## src/rtl/fetch_stage.sv

```systemverilog
// Instruction-fetch stage: PC register, single-outstanding imem fetch FSM,
// one-entry decode-stall hold buffer and the fetch/decode pipeline register.
module fetch_stage #(
    parameter int                    ADDR_WIDTH  = 64,
    parameter int                    INSTR_WIDTH = 32,
    parameter logic [ADDR_WIDTH-1:0] RESET_PC    = '0
) (
    input  logic                   i_clk,
    input  logic                   i_arst,
    input  logic                   i_stall_dec,
    input  logic                   i_flush_dec,
    input  logic                   i_redirect,
    input  logic [ADDR_WIDTH-1:0]  i_pc_target,
    output logic                   o_imem_req,
    output logic [ADDR_WIDTH-1:0]  o_imem_addr,
    input  logic                   i_imem_ready,
    input  logic                   i_imem_rvalid,
    input  logic [INSTR_WIDTH-1:0] i_imem_rdata,
    output logic [INSTR_WIDTH-1:0] o_instruction,
    output logic [ADDR_WIDTH-1:0]  o_pc,
    output logic [ADDR_WIDTH-1:0]  o_pc_plus4,
    output logic                   o_valid
);

    localparam logic [INSTR_WIDTH-1:0] NOP  = INSTR_WIDTH'(32'h0000_0013);
    localparam logic [ADDR_WIDTH-1:0]  FOUR = ADDR_WIDTH'(4);

    typedef enum logic [1:0] {IDLE, REQ, WAIT, HOLD} state_t;

    state_t                 state_reg, state_next;
    logic [ADDR_WIDTH-1:0]  pc_reg, pc_next;
    logic                   discard_reg, discard_next;
    logic [INSTR_WIDTH-1:0] hold_instr_reg, hold_instr_next;
    logic [ADDR_WIDTH-1:0]  hold_pc_reg, hold_pc_next;
    logic [INSTR_WIDTH-1:0] fd_instr_reg, fd_instr_next;
    logic [ADDR_WIDTH-1:0]  fd_pc_reg, fd_pc_next;
    logic [ADDR_WIDTH-1:0]  fd_pc4_reg, fd_pc4_next;
    logic                   fd_valid_reg, fd_valid_next;

    // Instruction offered to the F/D register this cycle (fresh response or buffer).
    logic                   avail;
    logic [INSTR_WIDTH-1:0] avail_instr;
    logic [ADDR_WIDTH-1:0]  avail_pc;

    always_ff @(posedge i_clk or negedge i_arst) begin
        if (!i_arst) begin
            state_reg      <= IDLE;
            pc_reg         <= RESET_PC;
            discard_reg    <= 1'b0;
            hold_instr_reg <= NOP;
            hold_pc_reg    <= '0;
            fd_instr_reg   <= NOP;
            fd_pc_reg      <= '0;
            fd_pc4_reg     <= '0;
            fd_valid_reg   <= 1'b0;
        end else begin
            state_reg      <= state_next;
            pc_reg         <= pc_next;
            discard_reg    <= discard_next;
            hold_instr_reg <= hold_instr_next;
            hold_pc_reg    <= hold_pc_next;
            fd_instr_reg   <= fd_instr_next;
            fd_pc_reg      <= fd_pc_next;
            fd_pc4_reg     <= fd_pc4_next;
            fd_valid_reg   <= fd_valid_next;
        end
    end

    always_comb begin
        state_next      = state_reg;
        pc_next         = pc_reg;
        discard_next    = discard_reg;
        hold_instr_next = hold_instr_reg;
        hold_pc_next    = hold_pc_reg;
        avail           = 1'b0;
        avail_instr     = hold_instr_reg;
        avail_pc        = hold_pc_reg;

        case (state_reg)
            IDLE: state_next = REQ;
            REQ: begin
                if (i_imem_ready) begin
                    state_next = WAIT;
                    // The accepted request still targets the old address.
                    if (i_redirect) discard_next = 1'b1;
                end
            end
            WAIT: begin
                if (i_imem_rvalid) begin
                    if (discard_reg || i_redirect) begin
                        discard_next = 1'b0;
                        state_next   = REQ;
                    end else begin
                        pc_next     = pc_reg + FOUR;
                        avail       = 1'b1;
                        avail_instr = i_imem_rdata;
                        avail_pc    = pc_reg;
                        if (i_stall_dec) begin
                            hold_instr_next = i_imem_rdata;
                            hold_pc_next    = pc_reg;
                            state_next      = HOLD;
                        end else begin
                            state_next = REQ;
                        end
                    end
                end else if (i_redirect) begin
                    discard_next = 1'b1;
                end
            end
            HOLD: begin
                if (i_redirect) begin
                    state_next = REQ;
                end else if (!i_stall_dec) begin
                    avail      = 1'b1;
                    state_next = REQ;
                end
            end
            default: state_next = IDLE;
        endcase

        if (i_redirect) pc_next = i_pc_target;
    end

    always_comb begin
        fd_instr_next = NOP;
        fd_pc_next    = '0;
        fd_pc4_next   = '0;
        fd_valid_next = 1'b0;
        if (!i_flush_dec) begin
            if (i_stall_dec) begin
                fd_instr_next = fd_instr_reg;
                fd_pc_next    = fd_pc_reg;
                fd_pc4_next   = fd_pc4_reg;
                fd_valid_next = fd_valid_reg;
            end else if (avail) begin
                fd_instr_next = avail_instr;
                fd_pc_next    = avail_pc;
                fd_pc4_next   = avail_pc + FOUR;
                fd_valid_next = 1'b1;
            end
        end
    end

    assign o_imem_req    = (state_reg == REQ);
    assign o_imem_addr   = pc_reg;
    assign o_instruction = fd_instr_reg;
    assign o_pc          = fd_pc_reg;
    assign o_pc_plus4    = fd_pc4_reg;
    assign o_valid       = fd_valid_reg;

endmodule

```

## config.mk

```make
export PLATFORM = asap7
export DESIGN_NAME = fetch_stage
export DESIGN_NICKNAME = d
export VERILOG_FILES = /design/src/rtl/fetch_stage.sv
export SDC_FILE = /design/constraint.sdc
export NUM_CORES = 1
export LEC_CHECK = 0
export BUFFER_PORTS_ARGS = -buffer_cell BUFx4_ASAP7_75t_R
export CORE_MARGIN = 1
export CORE_UTILIZATION = 35
export CORNER = TC
export DETAILED_ROUTE_END_ITERATION = 8
export PLACE_DENSITY_LB_ADDON = 0.08
export SLEW_MARGIN = 20
export SYNTH_ARGS = -nofsm -noshare
export SYNTH_HDL_FRONTEND = slang
export SYNTH_SLANG_ARGS = --single-unit
```

## constraint.sdc

```tcl
# times in ps, capacitances in fF
create_clock -name i_clk -period 530 [get_ports i_clk]
set_input_delay 106 -clock i_clk [delete_from_list [all_inputs] [get_ports i_clk]]
set_output_delay 106 -clock i_clk [all_outputs]
set_load 5 [all_outputs]
```

==> results by group <==
Timing
  • Unrepaired setup endpoints after global routing: no
  • Final period util: 0.9544
  • Relative slew slack: 0.3849
  • Slew Viols, Final: 0
  • Hold Violations, Final: 0
  • Hold WS: 23.33 ps
  • Clock Skew: 11.00 ps
  • Setup TNS: 0 ps
  • Final setup fails: 0
  • Measured slew at the worst slew-check pin: approximately 200 ps
  • Min cycle time layout: ~500 ps
  • Fmax: 1.977 GHz

Worst setup path
  • Reg2Reg Depth: 8
  • Crit path to: o_pc_plus4[60]
  • Crit path max fanout: 37
  • Critical path endpoint category: flop
  • R2r endpoint: o_pc_plus4[60]
  • Worst reg-to-reg setup slack: 24 ps
  • Slowest-stage cell, CP: DFFASRHQNx1
  • Worst path required time: 611 ps
  • Worst r2r src: state_reg[0]
  • Crit path launch type: flop
  • CP startpoint: state_reg[0]
  • Worst Path Class, Setup: reg2reg
  • Crit path DAT: 587 ps
  • Slowest stage delay, CP: 86 ps
  • CP Cell Sequence: NAND2x1 > OR3x1 > BUFx10 > AO21x1 > OR4x1 > OR3x1 > OA211x2 > AO221x1
  • Most used cell along the critical path: OR3x1

Status
  • Status: finished, final reports clean

Logic synthesis
  • Most used flip-flop cell after synthesis: DFFASRHQNx1
  • Fraction of registers with async set/reset: 1.000
  • Post-synth top area cell: DFFASRHQNx1
  • Syn. warnings: 1
  • Synth cell types: 36
  • Synthesis-stage register bit count: 322
  • Mapped cell area: 268.1 sq um
  • Post-synth top area share: 0.4552
  • Gate Count Post-Synth: 1899
  • Ranking of synthesized cells by area: DFFASRHQNx1 (46%), AO21x1 (5.5%), AO32x1 (4.9%), INVx1 (4.3%), NAND2x1 (3.8%)
  • Syn Area/Cell: 0.1412 sq um
  • Seq/Total Area, Yosys: 0.4552

Floorplanning
  • CORE AREA: 761.4 sq um
  • Die Ht: 29.68 um
  • Die Wd: 29.68 um
  • Die area: 880.8 sq um
  • Starting Density: 0.3522
  • Io pins: 329
  • Core Rows: 102

Placement
  • GPL Wtd Cong: 0.6007
  • Detailed Place HPWL: between 6000 and 7000 um
  • Post-DP Area: 318.9 sq um
  • I/O Buffers: 328

CTS
  • Clk buf depth: 3
  • CTS tree: built
  • CTS root buf: BUFx8
  • Clock transition at path regs: 18 ps
  • Post-CTS setup buffers: 0
  • Depth of the CTS H-tree: 1
  • CTS Sinks: 322
  • Worst skew pair latency: ~95 ps
  • CTS Buf Count: 21

Finish
  • Area growth syn-to-layout: 22.21%
  • Post-layout util: 0.4304
  • ANT cells: 0
  • Share of cells above drive strength 1: 0.3087
  • Fillers: 4003
  • Nets@finish: between 2000 and 3000
  • Final Cell Area: between 300 and 400 sq um

Job
  • Max Cap Viol: 0

Power
  • Power Total: roughly 0.003 W
  • LEAKAGE: between 200 and 300 nW
  • Maximum VDD drop: 4.370 mV
  • Cell Pwr Density: 9251 nW/um^2

GRT
  • Vias in the first global route: about 18000
  • Grt ovf: 0
  • Global-route wire length before repair: 12150 um
  • Tot GR Track Use: 0.1108
  • Largest net degree at the start of global routing: 116

Routing
  • Per-cell routed wire length: 3.074 um
  • M3 wire length: 3630 um
  • DR iter-0 viols: a little over 600
  • M4 WL: 889 um
  • Via count: 21808
  • Vias per cell: 7.910
  • M2 WL: about 3700 um
  • Pre-antenna DRT Iters: 4
  • DRT antenna net count: 0
  • DRC errors left: 0
  • Final wirelength: 8475 um

Worst hold path
  • Worst hold path class: in2async
layout by cell type, fill, tap and decap left out, types with 4 or more instances in the layout:
master and count:
OR4x1 77, AO32x1 112, INVx1 265, OR2x2 79, AND5x1 5, OA21x2 92, AO221x1 31, BUFx6f 17
AND3x1 14, NAND2x1 117, INVx3 4, OAI22x1 59, XOR2x2 18, OR5x1 30, DFFASRHQNx1 322, TIEHIx1 322
AND2x2 84, BUFx4 327, NOR3x1 7, OAI21x1 13, BUFx8 9, AND4x1 11, BUFx16f 18, XNOR2x2 27
OR3x1 72, AO222x2 13, NOR2x1 78, AOI21x1 6, OA211x2 13, AO21x1 170, BUFx3 38, AO31x2 18
BUFx10 5, BUFx2 5, AO22x1 16
final cells by class:
type | count | area [sq um] | share of cell area
tie cells | 322 | 14.08 | 0.04298
well taps | 256 | 7.465 | 0.02278
clock inverters | 4 | 0.2916 | 0.0008898
repair buffers | 387 | 40.30 | 0.1230
multi-input cells | 1167 | 123.8 | 0.3778
flip-flops and latches | 322 | 122.1 | 0.3725
clock buffers | 33 | 8.048 | 0.02456
inverters | 266 | 11.65 | 0.03555
where the power goes:
group	internal, W	switching, W	total [W]	leakage, nW
clock network	0.000315	0.000268	0.000583	12.6
registers	0.000741	0.000134	0.000875	54.2
logic	0.000776	0.000797	0.00157	205
total	0.00183	0.00120	0.00303	271
metrics by stage:
stage,setup slack (ps),cells
final,24.19,2757
after global routing,10.89,2757
after CTS,34.93,2755
after detailed placement,5.921,2718
after global placement,14.65,2718
after floorplan,80.68,2220
synthesized netlist by cell type, drive strengths merged (16+ instances only):
cell type	instances
DFFASRHQN	322
INV	266
AO21	171
BUF	143
NAND2	117
AO32	112
OA21	92
AND2	84
OR2	79
NOR2	78
OR4	78
OR3	72
OAI22	59
AO221	31
OR5	30
XNOR2	28
AO31	18
XOR2	18
AO22	16
worst max-delay path, delay by kind of cell, from the launching register on:
| kind | cells | cell delay [ps] |
|---|---|---|
| and+or+nand+nor | 4 | 242 |
| AOI/OAI and AO/OA | 3 | 114 |
| DFF | 1 | 86 |
| buffers and inverters | 1 | 32 |
routing by layer:
layer | part of all wire | GRT usage | up-vias
M7 | 0 | 0 | -
M6 | 0 | 0 | 0
M5 | 0.033 | 0.02367 | 0
M4 | 0.10 | 0.03357 | 237
M3 | 0.43 | 0.1943 | 1567
M2 | 0.43 | 0.2972 | 12498
M1 | - | - | 7506
worst min-delay path by stage:
| stage | endpoint | slack [ps] | depth (start not counted) |
|---|---|---|---|
| floorplan | o_pc_plus4[22] | 55 | 1 |
| global placement | o_pc[18] | 57 | 1 |
| detailed placement | o_pc[13] | 57 | 1 |
| CTS | o_instruction[16] | 24 | 1 |
| global route | o_instruction[16] | 16 | 2 |
| finish | o_instruction[16] | 23 | 2 |
logic make-up after synthesis:
family / after synthesis / synth area share
buffers and inverters: 409 / 0.08292
AOI/OAI and AO/OA: 546 / 0.2359
DFF: 322 / 0.4552
other: 1 / 0.0001631
and+or+nand+nor: 575 / 0.1982
xor gates and xnor gates: 46 / 0.02757
timing repair:
item	in CTS	in global routing
gates resized for setup	0	0
endpoints found under the hold margin	0	1
hold buffers	0	1
(Power assumes the default switching activity.)
